The PDK used here is IHP SG13G2 with a modified .lib file: the timing, capacitance and power values were changed, while the .lef, .gds and wire RC files are unchanged. All results below are for the modified .lib, and differ from what the original PDK gives.

## src/rtl/arrow_board_decoder.sv

```systemverilog
// Arrow-board receive-side checker: windows four lamp samples, classifies the
// display mode, debounces the result and flags unclassifiable lamp streams.
module arrow_board_decoder #(
  parameter int unsigned CONFIRM   = 2,  // 1..7
  parameter int unsigned FAULT_LIM = 4   // 1..15
) (
  input  logic        clk,
  input  logic        rst,
  input  logic        sample_en_i,
  input  logic [15:0] lamps_i,
  output logic [15:0] frame_o,
  output logic [1:0]  mode_o,
  output logic        valid_o,
  output logic        changed_o,
  output logic        fault_o
);

  localparam logic [2:0] AGREE_MAX = 3'(CONFIRM);
  localparam logic [3:0] UCNT_MAX  = 4'(FAULT_LIM);

  localparam logic [1:0] MODE_DARK   = 2'b00;
  localparam logic [1:0] MODE_STEADY = 2'b01;
  localparam logic [1:0] MODE_FLASH  = 2'b10;
  localparam logic [1:0] MODE_SEQ    = 2'b11;

  // sample window, s0 oldest
  logic [15:0] s0_q, s1_q, s2_q, s3_q;
  logic [2:0]  fill_q, fill_d;

  // post-shift window as seen by the evaluation in a sample_en cycle
  logic [15:0] w0, w1, w2, w3;

  // classifier results
  logic        cls_unk;
  logic [1:0]  cls_mode;
  logic [15:0] cls_frame;
  logic        w_const;
  logic        t0, t1, t2, t3;
  logic [2:0]  nsup;

  // debounce / fault state
  logic [18:0] prev_cand_q, cand;
  logic [2:0]  agree_q, agree_d;
  logic [3:0]  ucnt_q, ucnt_d;
  logic        eval;
  logic        load;

  logic [15:0] frame_q;
  logic [1:0]  mode_q;
  logic        valid_q;
  logic        changed_q;

  assign w0 = s1_q;
  assign w1 = s2_q;
  assign w2 = s3_q;
  assign w3 = lamps_i;

  assign eval = sample_en_i && (fill_q >= 3'd3);

  // classify the post-shift window, first matching mode wins
  always_comb begin
    cls_unk   = 1'b1;
    cls_mode  = MODE_DARK;
    cls_frame = w0 | w1 | w2 | w3;
    w_const   = (w0 == w1) && (w1 == w2) && (w2 == w3);
    // a transition counts when the next sample drops a lamp that was lit
    t0 = (w1 & w0) != w0;
    t1 = (w2 & w1) != w1;
    t2 = (w3 & w2) != w2;
    t3 = (w0 & w3) != w3;
    nsup = 3'(t0) + 3'(t1) + 3'(t2) + 3'(t3);
    if (cls_frame == 16'h0000) begin
      cls_unk  = 1'b0;
      cls_mode = MODE_DARK;
    end else if (w_const) begin
      cls_unk  = 1'b0;
      cls_mode = MODE_STEADY;
    end else if ((w0 == w2) && (w1 == w3) && ((w0 == 16'h0000) != (w1 == 16'h0000))) begin
      cls_unk  = 1'b0;
      cls_mode = MODE_FLASH;
    end else if (nsup == 3'd1) begin
      cls_unk  = 1'b0;
      cls_mode = MODE_SEQ;
    end
  end

  // debounce and fault counter next-state
  always_comb begin
    cand    = {cls_unk, cls_mode, cls_frame};
    fill_d  = (fill_q == 3'd4) ? 3'd4 : fill_q + 3'd1;
    agree_d = agree_q;
    ucnt_d  = ucnt_q;
    load    = 1'b0;
    if (eval) begin
      if (cls_unk) begin
        agree_d = 3'd0;
        ucnt_d  = (ucnt_q == UCNT_MAX) ? UCNT_MAX : ucnt_q + 4'd1;
      end else begin
        ucnt_d = 4'd0;
        if (cand == prev_cand_q) begin
          agree_d = (agree_q >= AGREE_MAX) ? AGREE_MAX : agree_q + 3'd1;
        end else begin
          agree_d = 3'd1;
        end
        load = (agree_d == AGREE_MAX) &&
               (!valid_q || ({mode_q, frame_q} != {cls_mode, cls_frame}));
      end
    end
  end

  // sample window shift register and fill counter
  always_ff @(posedge clk or posedge rst) begin
    if (rst) begin
      s0_q   <= '0;
      s1_q   <= '0;
      s2_q   <= '0;
      s3_q   <= '0;
      fill_q <= '0;
    end else if (sample_en_i) begin
      s0_q   <= s1_q;
      s1_q   <= s2_q;
      s2_q   <= s3_q;
      s3_q   <= lamps_i;
      fill_q <= fill_d;
    end
  end

  // debounce history; the reset candidate carries the unknown flag so it never matches a real one
  always_ff @(posedge clk or posedge rst) begin
    if (rst) begin
      prev_cand_q <= {1'b1, 18'h0};
      agree_q     <= '0;
      ucnt_q      <= '0;
    end else if (eval) begin
      prev_cand_q <= cand;
      agree_q     <= agree_d;
      ucnt_q      <= ucnt_d;
    end
  end

  // confirmed outputs and the one-cycle update pulse
  always_ff @(posedge clk or posedge rst) begin
    if (rst) begin
      frame_q   <= '0;
      mode_q    <= MODE_DARK;
      valid_q   <= 1'b0;
      changed_q <= 1'b0;
    end else begin
      changed_q <= load;
      if (load) begin
        frame_q <= cls_frame;
        mode_q  <= cls_mode;
        valid_q <= 1'b1;
      end
    end
  end

  assign frame_o   = frame_q;
  assign mode_o    = mode_q;
  assign valid_o   = valid_q;
  assign changed_o = changed_q;
  assign fault_o   = (ucnt_q == UCNT_MAX);

endmodule

```

## config.mk

```make
export PLATFORM = ihp-sg13g2
export DESIGN_NAME = arrow_board_decoder
export DESIGN_NICKNAME = d
export VERILOG_FILES = /design/src/rtl/arrow_board_decoder.sv
export SDC_FILE = /design/constraint.sdc
export NUM_CORES = 1
export LEC_CHECK = 0
export ABC_AREA = 1
export BUFFER_PORTS_ARGS = -buffer_cell sg13g2_buf_4
export CAP_MARGIN = 20
export CORE_MARGIN = 20
export CORE_UTILIZATION = 60
export DETAILED_ROUTE_END_ITERATION = 7
export LIB_FILES = /design/modified/sg13g2_stdcell_typ_1p20V_25C.lib
export PLACE_DENSITY = 0.86
export SETUP_SLACK_MARGIN = 0.05
export SLEW_MARGIN = 20
export SYNTH_ARGS = -nofsm -noshare
export SYNTH_HDL_FRONTEND = slang
export SYNTH_SLANG_ARGS = --single-unit
```

## constraint.sdc

```tcl
create_clock -name clk -period 3.5 [get_ports clk]
set_input_delay 0.175 -clock clk [delete_from_list [all_inputs] [get_ports clk]]
set_output_delay 0.175 -clock clk [all_outputs]
set_load 0.005 [all_outputs]
```

## ihp-sg13g2_excerpts/config.mk

```make
# Some lines of ihp-sg13g2/config.mk
# The design's config.mk overrides what is set with ?=.
export DONT_USE_CELLS += \
sg13g2_lgcp_1 \
sg13g2_sighold \
sg13g2_slgcp_1 \
sg13g2_dfrbp_2
export IO_PLACER_V ?= Metal2
export IO_PLACER_H ?= Metal3
export MIN_ROUTING_LAYER    ?= Metal2
export MAX_ROUTING_LAYER    ?= Metal5
```

## ihp-sg13g2_excerpts/tech.lef

```lef
# Some lines of ihp-sg13g2/lef/sg13g2_tech.lef
LAYER Metal2
  TYPE ROUTING ;
  DIRECTION VERTICAL ;
  PITCH 0.48 ;
  WIDTH 0.20 ;
END Metal2
LAYER Metal3
  TYPE ROUTING ;
  DIRECTION HORIZONTAL ;
  PITCH 0.42 ;
  WIDTH 0.20 ;
END Metal3
LAYER Metal4
  TYPE ROUTING ;
  DIRECTION VERTICAL ;
  PITCH 0.48 ;
  WIDTH 0.20 ;
END Metal4
LAYER Metal5
  TYPE ROUTING ;
  DIRECTION HORIZONTAL ;
  PITCH 0.42 ;
  WIDTH 0.20 ;
END Metal5
# Some lines of ihp-sg13g2/lef/sg13g2_stdcell.lef
SITE CoreSite
  CLASS CORE ;
  SIZE 0.48 BY 3.78 ;
END CoreSite
```

## ihp-sg13g2_excerpts/setRC.tcl

```tcl
# Some lines of ihp-sg13g2/setRC.tcl
# kohm/um and pF/um, for estimates until the routed wires are extracted.
set_layer_rc -layer Metal2 -resistance 2.53519E-03 -capacitance 1.69121E-04
set_layer_rc -layer Metal3 -resistance 1.54329E-03 -capacitance 1.82832E-04
set_layer_rc -layer Metal4 -resistance 6.31424E-04 -capacitance 1.66454E-04
set_layer_rc -layer Metal5 -resistance 6.84051E-04 -capacitance 8.57431E-05
set_wire_rc -signal -resistance 2.07259E-03 -capacitance 1.73072E-04
set_wire_rc -clock -resistance 2.48603E-03 -capacitance 1.44812E-04
```

## ihp-sg13g2_excerpts/modified/cells.lib

```liberty
/* modified .lib (not the original values) */
/* An excerpt, not the whole library; the values are the modified ones that the flow read. Cells:
   for some kinds of gate, the type with the most total area after synthesis of the first run. It
   also covers part of the worst setup path after synthesis of the first run. Some of that path's
   arcs have their delay table, with only the index points near the path's slews and loads. The
   other tables are samples, cut to their first index points. Other cells, attributes and tables are
   omitted. */
/* /design/modified/sg13g2_stdcell_typ_1p20V_25C.lib (modified) */
library (sg13g2_stdcell_typ_1p20V_25C) {
  delay_model : table_lookup;
  capacitive_load_unit (1,pf);
  leakage_power_unit : "1pW";
  time_unit : "1ns";
  voltage_unit : "1V";
  nom_voltage : 1.2;
  power_lut_template (POWER_7x7ds1) {
    variable_1 : input_transition_time;
    variable_2 : total_output_net_capacitance;
  }
  lu_table_template (TIMING_DELAY_7x7ds1) {
    variable_1 : input_net_transition;
    variable_2 : total_output_net_capacitance;
  }
  power_lut_template (passive_POWER_7x1ds1) {
    variable_1 : input_transition_time;
  }
  cell (sg13g2_a21o_1) {
    area : 12.7008;
    cell_leakage_power : 155.13;
    pin (X) {
      direction : "output";
      function : "((A1*A2)+B1)";
      timing () {
        related_pin : "A1";
        timing_sense : positive_unate;
        timing_type : combinational;
        cell_rise (TIMING_DELAY_7x7ds1) {
          index_1 ("0.0186, 0.0966, 0.174");
          index_2 ("0.001, 0.0234");
          values ( \
            "0.125999, 0.236278", \
            "0.181963, 0.292436", \
            "0.221625, 0.333849" \
          );
        }
      }
    }
    pin (A1) {
      direction : "input";
      capacitance : 0.00222842;
    }
    pin (A2) {
      direction : "input";
      capacitance : 0.00230202;
    }
    pin (B1) {
      direction : "input";
      capacitance : 0.00215794;
    }
  }
  cell (sg13g2_and2_1) {
    area : 9.072;
    cell_leakage_power : 255.955;
    pin (X) {
      direction : "output";
      function : "(A*B)";
      timing () {
        related_pin : "A";
        timing_sense : positive_unate;
        timing_type : combinational;
        cell_rise (TIMING_DELAY_7x7ds1) {
          index_1 ("0.0186, 0.0966, 0.174");
          index_2 ("0.001, 0.0234");
          values ( \
            "0.0967943, 0.19722", \
            "0.143791, 0.245638", \
            "0.174632, 0.277685" \
          );
        }
      }
    }
    pin (A) {
      direction : "input";
      capacitance : 0.00292394;
    }
    pin (B) {
      direction : "input";
      capacitance : 0.00291654;
    }
  }
  cell (sg13g2_buf_4) {
    area : 14.5152;
    pin (X) {
      direction : "output";
      function : "A";
      timing () {
        related_pin : "A";
        timing_sense : positive_unate;
        timing_type : combinational;
        cell_fall (TIMING_DELAY_7x7ds1) {
          index_1 ("0.0186, 0.0966, 0.174");
          index_2 ("0.001, 0.0936");
          values ( \
            "0.098038, 0.198834", \
            "0.156757, 0.259136", \
            "0.195504, 0.301159" \
          );
        }
      }
    }
    pin (A) {
      direction : "input";
      capacitance : 0.00373917;
    }
  }
  cell (sg13g2_buf_8) {
    area : 23.5872;
    cell_leakage_power : 741.178;
    pin (X) {
      direction : "output";
      function : "A";
    }
    pin (A) {
      direction : "input";
      capacitance : 0.00865144;
    }
  }
  cell (sg13g2_dfrbpq_1) {
    area : 48.9888;
    cell_leakage_power : 724.933;
    pin (Q) {
      direction : "output";
      function : "IQ";
      timing () {
        related_pin : "CLK";
        timing_sense : non_unate;
        timing_type : rising_edge;
        cell_fall (TIMING_DELAY_7x7ds1) {
          index_1 ("0.0186, 0.0966, 0.174");
          index_2 ("0.001, 0.0234");
          values ( \
            "0.155828, 0.211209", \
            "0.193813, 0.249322", \
            "0.219349, 0.274828" \
          );
        }
      }
    }
    pin (CLK) {
      direction : "input";
      capacitance : 0.00218805;
      internal_power () {
        rise_power (passive_POWER_7x1ds1) {
          index_1 ("0.0186, 0.0966, 0.174");
          values ( \
            "0.00729089, 0.00703593, 0.00705335" \
          );
        }
      }
    }
    pin (D) {
      direction : "input";
      capacitance : 0.0011215;
    }
    pin (RESET_B) {
      direction : "input";
      capacitance : 0.00401846;
    }
    ff (IQ,IQN) {
      clear : "RESET_B'";
      clocked_on : "CLK";
      next_state : "D";
    }
  }
  cell (sg13g2_inv_1) {
    area : 5.4432;
    cell_leakage_power : 64.2633;
    pin (Y) {
      direction : "output";
      function : "!(A)";
      timing () {
        related_pin : "A";
        timing_sense : negative_unate;
        timing_type : combinational;
        cell_rise (TIMING_DELAY_7x7ds1) {
          index_1 ("0.0186, 0.0966");
          index_2 ("0.001, 0.0234, 0.039");
          values ( \
            "0.0222099, 0.0916887, 0.138388", \
            "0.0430201, 0.137569, 0.186129" \
          );
        }
      }
    }
    pin (A) {
      direction : "input";
      capacitance : 0.00226529;
    }
  }
  cell (sg13g2_mux2_1) {
    area : 18.144;
    cell_leakage_power : 408.923;
    pin (X) {
      direction : "output";
      function : "(!S*A0)+(S*A1)";
      timing () {
        related_pin : "A0";
        timing_sense : positive_unate;
        timing_type : combinational;
        cell_rise (TIMING_DELAY_7x7ds1) {
          index_1 ("0.0186, 0.0966");
          index_2 ("0.001, 0.0234");
          values ( \
            "0.141528, 0.268037", \
            "0.205147, 0.332252" \
          );
        }
      }
    }
    pin (A0) {
      direction : "input";
      capacitance : 0.0025303;
    }
    pin (A1) {
      direction : "input";
      capacitance : 0.002625;
    }
    pin (S) {
      direction : "input";
      capacitance : 0.00459578;
    }
  }
  cell (sg13g2_nand2_1) {
    area : 7.2576;
    cell_leakage_power : 125.118;
    pin (Y) {
      direction : "output";
      function : "!(A*B)";
      internal_power () {
        related_pin : "B";
        rise_power (POWER_7x7ds1) {
          index_1 ("0.0186, 0.0966");
          index_2 ("0.001, 0.0234");
          values ( \
            "0.00117007, 0.00125857", \
            "0.00107857, 0.00117692" \
          );
        }
      }
    }
    pin (A) {
      direction : "input";
      capacitance : 0.00265506;
    }
    pin (B) {
      direction : "input";
      capacitance : 0.00273987;
    }
  }
  cell (sg13g2_nand2_2) {
    area : 10.8864;
    pin (Y) {
      direction : "output";
      function : "!(A*B)";
      timing () {
        related_pin : "A";
        timing_sense : negative_unate;
        timing_type : combinational;
        cell_fall (TIMING_DELAY_7x7ds1) {
          index_1 ("0.0186, 0.0966");
          index_2 ("0.001, 0.0468");
          values ( \
            "0.0358091, 0.165748", \
            "0.0627768, 0.219152" \
          );
        }
      }
      timing () {
        related_pin : "B";
        timing_sense : negative_unate;
        timing_type : combinational;
        cell_rise (TIMING_DELAY_7x7ds1) {
          index_1 ("0.0186, 0.0966, 0.174");
          index_2 ("0.001, 0.0468, 0.078");
          values ( \
            "0.0317504, 0.116519, 0.172581", \
            "0.0629168, 0.17222, 0.229994", \
            "0.0789472, 0.216779, 0.280717" \
          );
        }
        cell_fall (TIMING_DELAY_7x7ds1) {
          index_1 ("0.0966, 0.174");
          index_2 ("0.001, 0.0468");
          values ( \
            "0.0739886, 0.219497", \
            "0.0912369, 0.260197" \
          );
        }
      }
    }
    pin (A) {
      direction : "input";
      capacitance : 0.00514429;
    }
    pin (B) {
      direction : "input";
      capacitance : 0.00525608;
    }
  }
  cell (sg13g2_nand3_1) {
    area : 9.072;
    pin (Y) {
      direction : "output";
      function : "!(A*B*C)";
      timing () {
        related_pin : "B";
        timing_sense : negative_unate;
        timing_type : combinational;
        cell_fall (TIMING_DELAY_7x7ds1) {
          index_1 ("0.0186, 0.0966");
          index_2 ("0.001, 0.0234, 0.039");
          values ( \
            "0.0687761, 0.243349, 0.363321", \
            "0.102298, 0.287754, 0.40833" \
          );
        }
      }
    }
    pin (A) {
      direction : "input";
      capacitance : 0.00264939;
    }
    pin (B) {
      direction : "input";
      capacitance : 0.00276873;
    }
    pin (C) {
      direction : "input";
      capacitance : 0.00274084;
    }
  }
  cell (sg13g2_nor2_1) {
    area : 7.2576;
    cell_leakage_power : 165.018;
    pin (Y) {
      direction : "output";
      function : "!(A+B)";
    }
    pin (A) {
      direction : "input";
      capacitance : 0.00246295;
    }
    pin (B) {
      direction : "input";
      capacitance : 0.00236444;
    }
  }
  cell (sg13g2_nor4_2) {
    area : 21.7728;
    pin (Y) {
      direction : "output";
      function : "!(A+B+C+D)";
      timing () {
        related_pin : "B";
        timing_sense : negative_unate;
        timing_type : combinational;
        cell_rise (TIMING_DELAY_7x7ds1) {
          index_1 ("0.0186, 0.0966");
          index_2 ("0.001, 0.0468");
          values ( \
            "0.180883, 0.648055", \
            "0.224012, 0.693444" \
          );
        }
      }
    }
    pin (A) {
      direction : "input";
      capacitance : 0.00466469;
    }
    pin (B) {
      direction : "input";
      capacitance : 0.0046309;
    }
    pin (C) {
      direction : "input";
      capacitance : 0.00459437;
    }
    pin (D) {
      direction : "input";
      capacitance : 0.00448252;
    }
  }
  cell (sg13g2_o21ai_1) {
    area : 9.072;
    cell_leakage_power : 167.165;
    pin (Y) {
      direction : "output";
      function : "!((A1+A2)*B1)";
      timing () {
        related_pin : "A1";
        timing_sense : negative_unate;
        timing_type : combinational;
        cell_rise (TIMING_DELAY_7x7ds1) {
          index_1 ("0.0186, 0.0966, 0.174");
          index_2 ("0.001, 0.0234");
          values ( \
            "0.0848887, 0.284006", \
            "0.121092, 0.325161", \
            "0.144633, 0.360382" \
          );
        }
      }
      internal_power () {
        related_pin : "B1";
        rise_power (POWER_7x7ds1) {
          index_1 ("0.0186, 0.0966, 0.174");
          index_2 ("0.001, 0.0234");
          values ( \
            "0.00124282, 0.0016197", \
            "0.00113027, 0.00144649", \
            "0.00123908, 0.00134034" \
          );
        }
      }
    }
    pin (A1) {
      direction : "input";
      capacitance : 0.00310183;
    }
    pin (A2) {
      direction : "input";
      capacitance : 0.00307335;
    }
    pin (B1) {
      direction : "input";
      capacitance : 0.00295286;
    }
  }
  cell (sg13g2_or2_1) {
    area : 9.072;
    cell_leakage_power : 151.661;
    pin (X) {
      direction : "output";
      function : "(A+B)";
      timing () {
        related_pin : "A";
        timing_sense : positive_unate;
        timing_type : combinational;
        cell_rise (TIMING_DELAY_7x7ds1) {
          index_1 ("0.0186, 0.0966, 0.174");
          index_2 ("0.001, 0.0234");
          values ( \
            "0.059185, 0.128458", \
            "0.0982069, 0.168029", \
            "0.123372, 0.194107" \
          );
        }
      }
    }
    pin (A) {
      direction : "input";
      capacitance : 0.001975;
    }
    pin (B) {
      direction : "input";
      capacitance : 0.0018377;
    }
  }
  cell (sg13g2_xnor2_1) {
    area : 14.5152;
    cell_leakage_power : 247.354;
    pin (Y) {
      direction : "output";
      function : "!(A^B)";
      timing () {
        related_pin : "A";
        timing_sense : non_unate;
        timing_type : combinational;
        cell_rise (TIMING_DELAY_7x7ds1) {
          index_1 ("0.0186, 0.0966");
          index_2 ("0.001, 0.0234");
          values ( \
            "0.0745227, 0.255389", \
            "0.112255, 0.299459" \
          );
        }
      }
    }
    pin (A) {
      direction : "input";
      capacitance : 0.00494718;
    }
    pin (B) {
      direction : "input";
      capacitance : 0.00447771;
    }
  }
}
```

Results with the modified .lib:
---- The excerpt's cells in the synthesized netlist of the first run ----
cells by type
  cell type                      count  area of all instances (sq um)
  dfrbpq_1                       96     4702.9
  nand2_1                        304    2206.3
  o21ai_1                        89     807.4
  xnor2_1                        41     595.1
  nand3_1                        63     571.5
  nor2_1                         71     515.3
  inv_1                          90     489.9
  buf_8                          17     401.0
  nand2_2                        23     250.4
  buf_4                          9      130.6
  nor4_2                         2      43.5
  a21o_1                         3      38.1
  mux2_1                         2      36.3
  or2_1                          4      36.3
  and2_1                         1      9.1
  types not in the excerpt (16)  109    1130.4
  total                          924    11964.2

---- Slew, load and delay along the worst setup path after synthesis of the first run ----
Ideal clock, no wire load.
start of the path
  path kind ............................... register to register
  launch clock arrival .................... 0.0000 ns
arcs
  cell type  timing arc  transitions   slew at the input (ns)  fanout  load capacitance (pF)  cell delay (ns)
  dfrbpq_1   CLK -> Q    rise -> fall  0.0000                  1       0.0169                 0.1861
  buf_16     A -> X      fall -> fall  0.0608                  7       0.0218                 0.1364
  nor2_2     B -> Y      fall -> rise  0.0338                  3       0.0092                 0.1036
  nand3_1    A -> Y      rise -> fall  0.0985                  1       0.0036                 0.1121
  buf_4      A -> X      fall -> fall  0.0873                  5       0.0167                 0.1671
  nor4_2     B -> Y      fall -> rise  0.0471                  1       0.0029                 0.2158
  nand4_1    D -> Y      rise -> fall  0.1524                  4       0.0129                 0.2841
  nand3_1    C -> Y      fall -> rise  0.2502                  1       0.0055                 0.1460
  nand2_2    B -> Y      rise -> fall  0.1087                  1       0.0050                 0.0898
  nand2_2    B -> Y      fall -> rise  0.0481                  1       0.0088                 0.0596
  buf_8      A -> X      rise -> rise  0.0472                  9       0.0316                 0.1284
  nand3_1    B -> Y      rise -> fall  0.0477                  1       0.0085                 0.1412
  buf_8      A -> X      fall -> fall  0.1323                  10      0.0405                 0.1978
  buf_16     A -> X      fall -> fall  0.0543                  10      0.0478                 0.1389
  nand2_2    A -> Y      fall -> rise  0.0408                  1       0.0052                 0.0419
  nand2_2    A -> Y      rise -> fall  0.0401                  1       0.0011                 0.0436
at the end point
  arrival ................................. 2.1923 ns
  data required time ...................... 3.3773 ns
  slack ................................... 1.1851 ns

Results with the modified .lib:
==> results.py, run 1 <==
metrics = {
    "status": {
        "status": "finished with violations",
        "violations": "fanout limit",
    },
    "timing": {
        "period_share": 0.928,
        "rsz0062_at_grt": "no",
        "worst-slew-pin-transition_ns": 0.632,
        "drv_fanout": 1,
        "maxSlewViolCount": 0,
        "setup_viol": 0,
        "slew_headroom": 0.748,
        "fin_ws_ns": 0.252,
        "hold_viol_final": 0,
        "min_period_ns": 3.25,
        "finClkSkew_ns": 0.00683,
        "clock.fmax_mhz": 308,
        "setup-tns-final_ns": 0,
    },
    "synth": {
        "synthesis.area_sq_um": 12000,
        "synth_nets": 943,
        "synthTopCellsByArea": "dfrbpq_1, nand2_1, o21ai_1, xnor2_1, nand3_1",
        "synthMuxAreaShare": 0.00303,
        "synth_cell_type_count": 31,
        "synth_comb_area_leader": "simple AND/OR/NAND/NOR gates",
        "ys_seq_area_frac": 0.393,
        "yosysTopAreaCell": "dfrbpq_1",
        "synth_cells": 924,
        "synth.yosys.warnings": 1,
        "synth-xor-area-share": 0.0510,
        "synth_compound_gate_area_share": 0.0707,
        "ys_seq_elements": 96,
        "syn_avg_cell_area_sq_um": 12.9,
        "netlist.area_leader.share": 0.393,
        "synth_simple_gate_area_frac": 0.365,
    },
    "placement": {
        "place_ws_ns": 0.457,
        "port_buffers": 39,
        "gp_congestion": 0.516,
        "post-dp-hpwl_um": 19800,
    },
    "cts": {
        "numCtsBuffers": 17,
        "cts-root-buf": "buf_8",
        "tritoncts": "built",
        "cts_buffer_depth": 2,
        "ctsResizeCount": 0,
        "htree_num_levels": 4,
        "clk_latency_ns": 0.50,
        "cts.sinks": 96,
        "clkSlewWorstSetupHoldPaths_ns": 0.05,
    },
    "route": {
        "drc_errors": 0,
        "wl_metal2_um": 12000,
        "dr.pass1.iters": 5,
        "wire_per_inst_um": 25.2,
        "dr_wl_metal4_um": 1540,
        "postRouteAntennaNets": 0,
        "dr_wl_metal3_um": 11600,
        "drt_iter0_markers": 430,
        "viasPerCell": 6.22,
        "via_count": 6218,
        "finalWirelength_um": 25200,
    },
    "cells_and_area": {
        "fillCellCount": 951,
        "layout_common_cells": "nand2_1, dfrbpq_1, inv_1",
        "final_common_cell": "nand2_1",
        "layout.nets": 1020,
        "drive_above_1_share": 0.113,
        "antenna_cells": 0,
        "syn2layout_area_growth_pct": 9.92,
    },
    "setup_path": {
        "critPathRequiredTime_ns": 3.87,
        "cp-end-kind": "register",
        "crit_path_start_kind": "input pin",
        "crit_fanout": 7,
        "crit_type": "in -> reg",
        "worstPathArrival_ns": 3.62,
    },
    "job": {
        "cap_violations": 0,
    },
    "min_path": {
        "hold_class": "in -> async",
    },
    "die": {
        "pin_count": 40,
        "design.die.area_sq_um": 32800,
        "die_h_um": 181,
        "fp.dieW_um": 181,
        "nWellTaps": 0,
        "core_sq_um": 19100,
        "rows": 36,
        "floorplan.initialDensity": 0.625,
    },
    "power_and_ir_drop": {
        "power.density_nw_per_um2": 205,
        "ir_worst_vdd_uv": 4340,
        "leakagePower_nw": 681,
    },
    "grt": {
        "grt_pass1_vias": 5993,
        "grt_pass1_wl_um": 39600,
        "grt_usage": 0.105,
        "antenna_found_initial": 0,
        "gr-total-overflow": 0,
        "grt_max_degree": 17,
    },
}
[registers in the layout (all words and copies together) (netlist names)]
register     cells
prev_cand_q     19
s1_q            16
fill_q           3
frame_o         16
ucnt_q           4
valid_o          1
changed_o        1
s3_q            16
s2_q            16
mode_o           2
agree_q          2
[per-stage QoR]
step	power [W]	instances	utilization	hold WS, ns	area [sq um]
2_1_floorplan	0.00160	924	-	0.289	12000
3_3_place_gp	0.00173	962	0.632	0.304	12100
3_5_place_dp	0.00175	962	0.632	0.306	12100
4_1_cts	0.00269	996	0.686	0.129	13100
5_1_grt	0.00283	999	0.687	0.138	13200
6_report	0.00270	999	0.687	0.131	13200
[logic make-up after synthesis]
group,Yosys count
and+or+nand+nor,537
xor gates and xnor gates,42
muxes,2
buffers and inverters,155
DFF,96
AOI/OAI and AO/OA,92
[critical path, stage by stage]
cell,delay [ns]
dlygate4sd3_1,0.57
buf_4,0.17
nor2_2,0.11
nand3_1,0.39
nor4_1,0.43
nand4_1,0.45
nand3_1,0.18
nand2_1,0.13
nor2_2,0.14
nand3_1,0.34
buf_1,0.37
nand2_1,0.10
nand2_1,0.08
[per-layer routing]
| metal | vias up | part of all wire | GRT usage |
|---|---|---|---|
| Metal5 | - | 0.0030 | 0 |
| Metal4 | 15 | 0.061 | 0.00450 |
| Metal3 | 248 | 0.46 | 0.169 |
| Metal2 | 2839 | 0.48 | 0.256 |
| Metal1 | 3116 | - | - |
[repair_timing]
item                                    in CTS  in global routing
endpoints found under the setup margin       0                 16
setup buffers                                0                  3
hold buffers                                17                  0
hold endpoints to repair                    17                  0
[power by group]
part | total (W) | internal, W | switching (W)
logic | 0.000543 | 0.000172 | 0.000371
clock network | 0.000925 | 0.000616 | 0.000309
registers | 0.00123 | 0.00113 | 0.0000996
[Yosys cell counts]
library cell,count
nor4_2,2
or2_1,4
nand2_1,304
inv_1,90
dfrbpq_1,96
buf_16,2
nand2b_2,1
nor2b_1,3
or3_1,1
inv_4,2
nor2_1,71
o21ai_1,89
nand2b_1,17
and2_1,1
or4_1,1
xor2_1,1
buf_2,5
buf_4,9
buf_8,17
nand3_1,63
a21o_1,3
buf_1,15
nand4_1,27
nand2_2,23
mux2_1,2
xnor2_1,41
inv_2,14
inv_8,1
nor2_2,13
nor4_1,3
nand3b_1,3
[final timing paths]
check / start / to / slack, ns / cells past startpoint
max reg2reg: s3_q[0] / frame_o[6] / 0.34 / 11
max: lamps_i[1] / frame_o[6] / 0.25 / 13
min reg2reg: fill_q[1] / fill_q[1] / 0.32 / 1
min in group clk: fill_q[1] / fill_q[1] / 0.32 / 1
min: rst / s3_q[2] / 0.13 / 2
max in group asynchronous: rst / frame_o[11] / 2.25 / 5
[area by class of cell]
cell class / count / area, sq um / area share
clock buffers: 17 / 749 / 0.0570
inverters: 107 / 631 / 0.0480
multi-input cells: 673 / 5850 / 0.445
flip-flops and latches: 96 / 4700 / 0.358
repair buffers: 106 / 1210 / 0.0923
(Power assumes the default switching activity.)
==> run 2, diff against run 1 <==
CTS_BUF_LIST = sg13g2_buf_16   (was default)
Results with the modified .lib:
==> results.py, run 2 (synthesized netlist as in run 1, its figures left out) <==
metrics = {
    "status": {
        "status": "finished with violations",
        "violations": "fanout limit",
    },
    "timing": {
        "rsz0062_at_grt": "no",
        "clock.fmax_mhz": 313,
        "worst-slew-pin-transition_ns": 0.638,
        "setup_viol": 0,
        "min_period_ns": 3.19,
        "drv_fanout": 1,
        "setup-tns-final_ns": 0,
        "finClkSkew_ns": 0.0185,
        "slew_headroom": 0.746,
        "period_share": 0.913,
        "hold_viol_final": 0,
        "maxSlewViolCount": 0,
        "fin_ws_ns": 0.306,
    },
    "grt": {
        "grt_usage": 0.104,
        "antenna_found_initial": 0,
        "grt_max_degree": 17,
        "gr-total-overflow": 0,
        "grt_pass1_vias": 5923,
        "grt_pass1_wl_um": 39400,
    },
    "route": {
        "postRouteAntennaNets": 0,
        "finalWirelength_um": 24900,
        "drt_iter0_markers": 425,
        "viasPerCell": 6.24,
        "via_count": 6108,
        "dr.pass1.iters": 5,
        "drc_errors": 0,
        "wire_per_inst_um": 25.5,
    },
    "cells_and_area": {
        "seqCellArea_sq_um": 4700,
        "largest_reg_flops": 19,
        "fin_util": 0.672,
        "fillCellCount": 979,
        "antenna_cells": 0,
        "layout_common_cells": "nand2_1, dfrbpq_1, inv_1",
        "syn2layout_area_growth_pct": 7.54,
        "final_common_cell": "nand2_1",
        "regMostFlops": "prev_cand_q",
        "drive_above_1_share": 0.114,
        "multiInputGateArea_sq_um": 5850,
        "design_area_sq_um": 12900,
        "layout.nets": 1000,
    },
    "die": {
        "design.die.area_sq_um": 32800,
        "pin_count": 40,
        "nWellTaps": 0,
        "fp.dieW_um": 181,
        "core_sq_um": 19100,
        "rows": 36,
        "die_h_um": 181,
        "floorplan.initialDensity": 0.625,
    },
    "job": {
        "cap_violations": 0,
    },
    "cts": {
        "cts_buffer_depth": 2,
        "htree_num_levels": 4,
        "clk_latency_ns": 0.37,
        "cts-root-buf": "buf_16",
        "tritoncts": "built",
        "numCtsBuffers": 17,
        "cts_setup_buffers": 0,
        "ctsResizeCount": 0,
        "ctsHoldBuffers": 0,
        "cts.sinks": 96,
        "clkSlewWorstSetupHoldPaths_ns": 0.04,
    },
    "setup_path": {
        "reg2regPathDepth": 11,
        "crit_path_start_kind": "register",
        "cp-end-kind": "register",
        "timing.rr.start": "s1_q[15]",
        "crit_end": "frame_o[6]",
        "crit_type": "reg -> reg",
        "critPathRequiredTime_ns": 3.75,
        "cp-startpoint": "s1_q[15]",
        "worstPathArrival_ns": 3.44,
        "regToRegEndpoint": "frame_o[6]",
        "crit_fanout": 7,
        "rrSetupSlack_ns": 0.31,
    },
    "placement": {
        "gp_congestion": 0.516,
        "placedInstanceArea_sq_um": 12100,
        "place_ws_ns": 0.457,
        "port_buffers": 39,
        "post-dp-hpwl_um": 19800,
    },
    "min_path": {
        "hold_class": "in -> reg",
        "min-delay-start": "lamps_i[13]",
    },
    "power_and_ir_drop": {
        "power.density_nw_per_um2": 209,
        "ir_worst_vdd_uv": 4910,
        "leakagePower_nw": 701,
    },
}
[run 2: cell types whose count changed in the layout (fill, tap and decap cells not counted), sizes merged]
cell	before	now
dlygate4sd3	17	0
buf	106	103
[run 2: area by class of cell]
class                      instances  share of cell area
timing repair buffer              86              0.0705
clock buffer                      17              0.0599
inverter                         107              0.0491
sequential                        96               0.366
multi-input combinational        673               0.455
[run 2: layer usage]
metal   vias to the layer above  track usage  wire (um)
Metal4                       12      0.00450       1520
Metal1                     3075            -          -
Metal2                     2773        0.251      11800
Metal3                      248        0.170      11500
Metal5                        -            0         87
[run 2: how the worst min path moves through the flow]
stage | endpoint | slack [ns] | cells after the start
after CTS | s3_q[4] | 0.04 | 3
after detailed placement | fill_q[1] | 0.31 | 1
after global routing | s3_q[8] | 0.04 | 3
final | s3_q[13] | 0.06 | 3
after global placement | fill_q[1] | 0.30 | 1
after floorplan | fill_q[1] | 0.29 | 1
[run 2: per-stage QoR]
stage | power (W) | instances | hold WS (ns)
2_1_floorplan | 0.00160 | 924 | 0.289
3_3_place_gp | 0.00173 | 962 | 0.304
3_5_place_dp | 0.00175 | 962 | 0.306
4_1_cts | 0.00269 | 979 | 0.0429
5_1_grt | 0.00282 | 979 | 0.0450
6_report | 0.00269 | 979 | 0.0639
[run 2: where the power goes]
group / total [W] / switching [W] / internal [W]
registers: 0.00124 / 0.0000997 / 0.00114
clock network: 0.000929 / 0.000309 / 0.000620
logic: 0.000527 / 0.000365 / 0.000162
[run 2: critical path, stage by stage (launching register included)]
cell and delay [ns]:
dfrbpq_1 0.22, inv_1 0.10, nand4_1 0.54, nor4_1 0.45, nand4_1 0.45, nand3_1 0.18, nand2_1 0.13, nor2_2 0.14
nand3_1 0.35, buf_1 0.37, nand2_1 0.10, nand2_1 0.07
==> run 3, diff against run 2 <==
CORE_MARGIN = default   (was 20)
Results with the modified .lib:
==> results.py, run 3 (synthesized netlist as in run 1, its figures left out) <==
metrics = {
    "route": {
        "dr_wl_metal3_um": 11100,
        "dr_wl_metal4_um": 1610,
        "postRouteAntennaNets": 0,
        "drt_iter0_markers": 513,
        "dr.pass1.iters": 5,
        "viasPerCell": 6.26,
        "wire_per_inst_um": 24.9,
        "drc_errors": 0,
        "wl_metal2_um": 11400,
        "finalWirelength_um": 24300,
        "via_count": 6105,
    },
    "cts": {
        "clk_latency_ns": 0.36,
        "tritoncts": "built",
        "cts_buffer_depth": 2,
        "htree_num_levels": 4,
        "cts-root-buf": "buf_16",
        "ctsHoldBuffers": 0,
        "cts_setup_buffers": 0,
        "ctsResizeCount": 0,
        "clkSlewWorstSetupHoldPaths_ns": 0.04,
        "numCtsBuffers": 17,
        "cts.sinks": 96,
    },
    "job": {
        "cap_violations": 0,
    },
    "timing": {
        "slew_headroom": 0.724,
        "drv_fanout": 1,
        "worst-slew-pin-transition_ns": 0.692,
        "holdWs_ns": 0.0671,
        "period_share": 0.881,
        "setup-tns-final_ns": 0,
        "maxSlewViolCount": 0,
        "setup_viol": 0,
        "min_period_ns": 3.08,
        "finClkSkew_ns": 0.00802,
        "hold_viol_final": 0,
        "rsz0062_at_grt": "no",
        "clock.fmax_mhz": 324,
    },
    "placement": {
        "gp_congestion": 0.542,
        "post-dp-hpwl_um": 19300,
        "port_buffers": 39,
    },
    "min_path": {
        "hold_class": "in -> reg",
        "min-delay-start": "lamps_i[6]",
    },
    "cells_and_area": {
        "drive_above_1_share": 0.118,
        "antenna_cells": 0,
        "syn2layout_area_growth_pct": 7.34,
        "final_common_cell": "nand2_1",
        "regMostFlops": "prev_cand_q",
        "layout.nets": 996,
        "fin_util": 0.671,
        "layout_common_cells": "nand2_1, dfrbpq_1, inv_1",
        "largest_reg_flops": 19,
    },
    "grt": {
        "gr-total-overflow": 0,
        "grt_usage": 0.108,
        "antenna_found_initial": 0,
        "grt_max_degree": 17,
        "grt_pass1_wl_um": 38100,
        "grt_pass1_vias": 5859,
    },
    "die": {
        "core_sq_um": 19100,
        "fp.dieW_um": 176,
        "nWellTaps": 0,
        "design.die.area_sq_um": 31100,
        "pin_count": 40,
        "rows": 36,
        "die_h_um": 176,
        "floorplan.initialDensity": 0.625,
    },
    "setup_path": {
        "timing.rr.start": "s3_q[5]",
        "crit_type": "reg -> reg",
        "critPathRequiredTime_ns": 3.73,
        "crit_fanout": 8,
        "cp-end-kind": "register",
        "crit_path_start_kind": "register",
        "cp-startpoint": "s3_q[5]",
        "worstPathArrival_ns": 3.32,
    },
    "power_and_ir_drop": {
        "power.density_nw_per_um2": 209,
        "total_power_w": 0.00269,
        "leakagePower_nw": 704,
        "p_int_w": 0.00192,
        "seqPwrFrac": 0.460,
        "ir_worst_vdd_uv": 21900,
        "swShare": 0.287,
        "power_switching_w": 0.000770,
        "clock_power_share": 0.343,
        "p_comb_frac": 0.196,
    },
    "status": {
        "violations": "fanout limit",
        "status": "finished with violations",
    },
}
-- run 3: changes by cell type in the layout (fill, tap and decap cells not counted) --
cell,change
buf_2,+3
buf_1,-7
-- run 3: path summary, 6_finish.rpt --
path	endpoint	slack, ns	cells past startpoint
max	frame_o[0]	0.42	14
min	s3_q[6]	0.07	3
max reg2reg	frame_o[0]	0.42	14
min reg2reg	fill_q[2]	0.32	1
max in group asynchronous	s1_q[14]	2.25	5
min in group asynchronous	s1_q[5]	0.16	2
-- run 3: critical path, stage by stage, from the launching register on --
cell and delay (ns):
dfrbpq_1 0.23, inv_1 0.15, nand3_1 0.47, xnor2_1 0.22, nand3_1 0.24, nor2_1 0.23, nand3b_1 0.18, nor2_1 0.14
nand3_1 0.18, inv_1 0.06, nand3_1 0.21, inv_4 0.09, buf_1 0.29, nand3_1 0.19, nand2_2 0.08
-- run 3: layout make-up --
class,count,area [sq um]
inverters,107,631
clock buffers,17,771
flip-flops and latches,96,4700
repair buffers,82,884
fillers,965,6300
multi-input cells,673,5850
-- run 3: routing by layer --
layer / part of all wire / global-route usage / up-vias
Metal3: 0.46 / 0.173 / 279
Metal4: 0.066 / 0.00816 / 23
Metal1: - / - / 3066
Metal2: 0.47 / 0.260 / 2737
Metal5: 0.0061 / 0 / -
-- run 3: power by group through the flow --
stage / logic (W) / clock network (W) / registers, W
after floorplan: 0.000393 / 0 / 0.00121
after global placement: 0.000486 / 0 / 0.00124
after detailed placement: 0.000505 / 0 / 0.00124
after CTS: 0.000513 / 0.000927 / 0.00123
after global routing: 0.000593 / 0.000963 / 0.00125
final: 0.000527 / 0.000922 / 0.00124
-- run 3: per-stage QoR --
step                area (sq um)  cells  setup WS [ns]
detailed placement         12100    958          0.488
global placement           12100    958          0.594
CTS                        12800    975          0.506
global route               12800    975          0.142
floorplan                  12000    924           1.19
finish                     12800    975          0.417
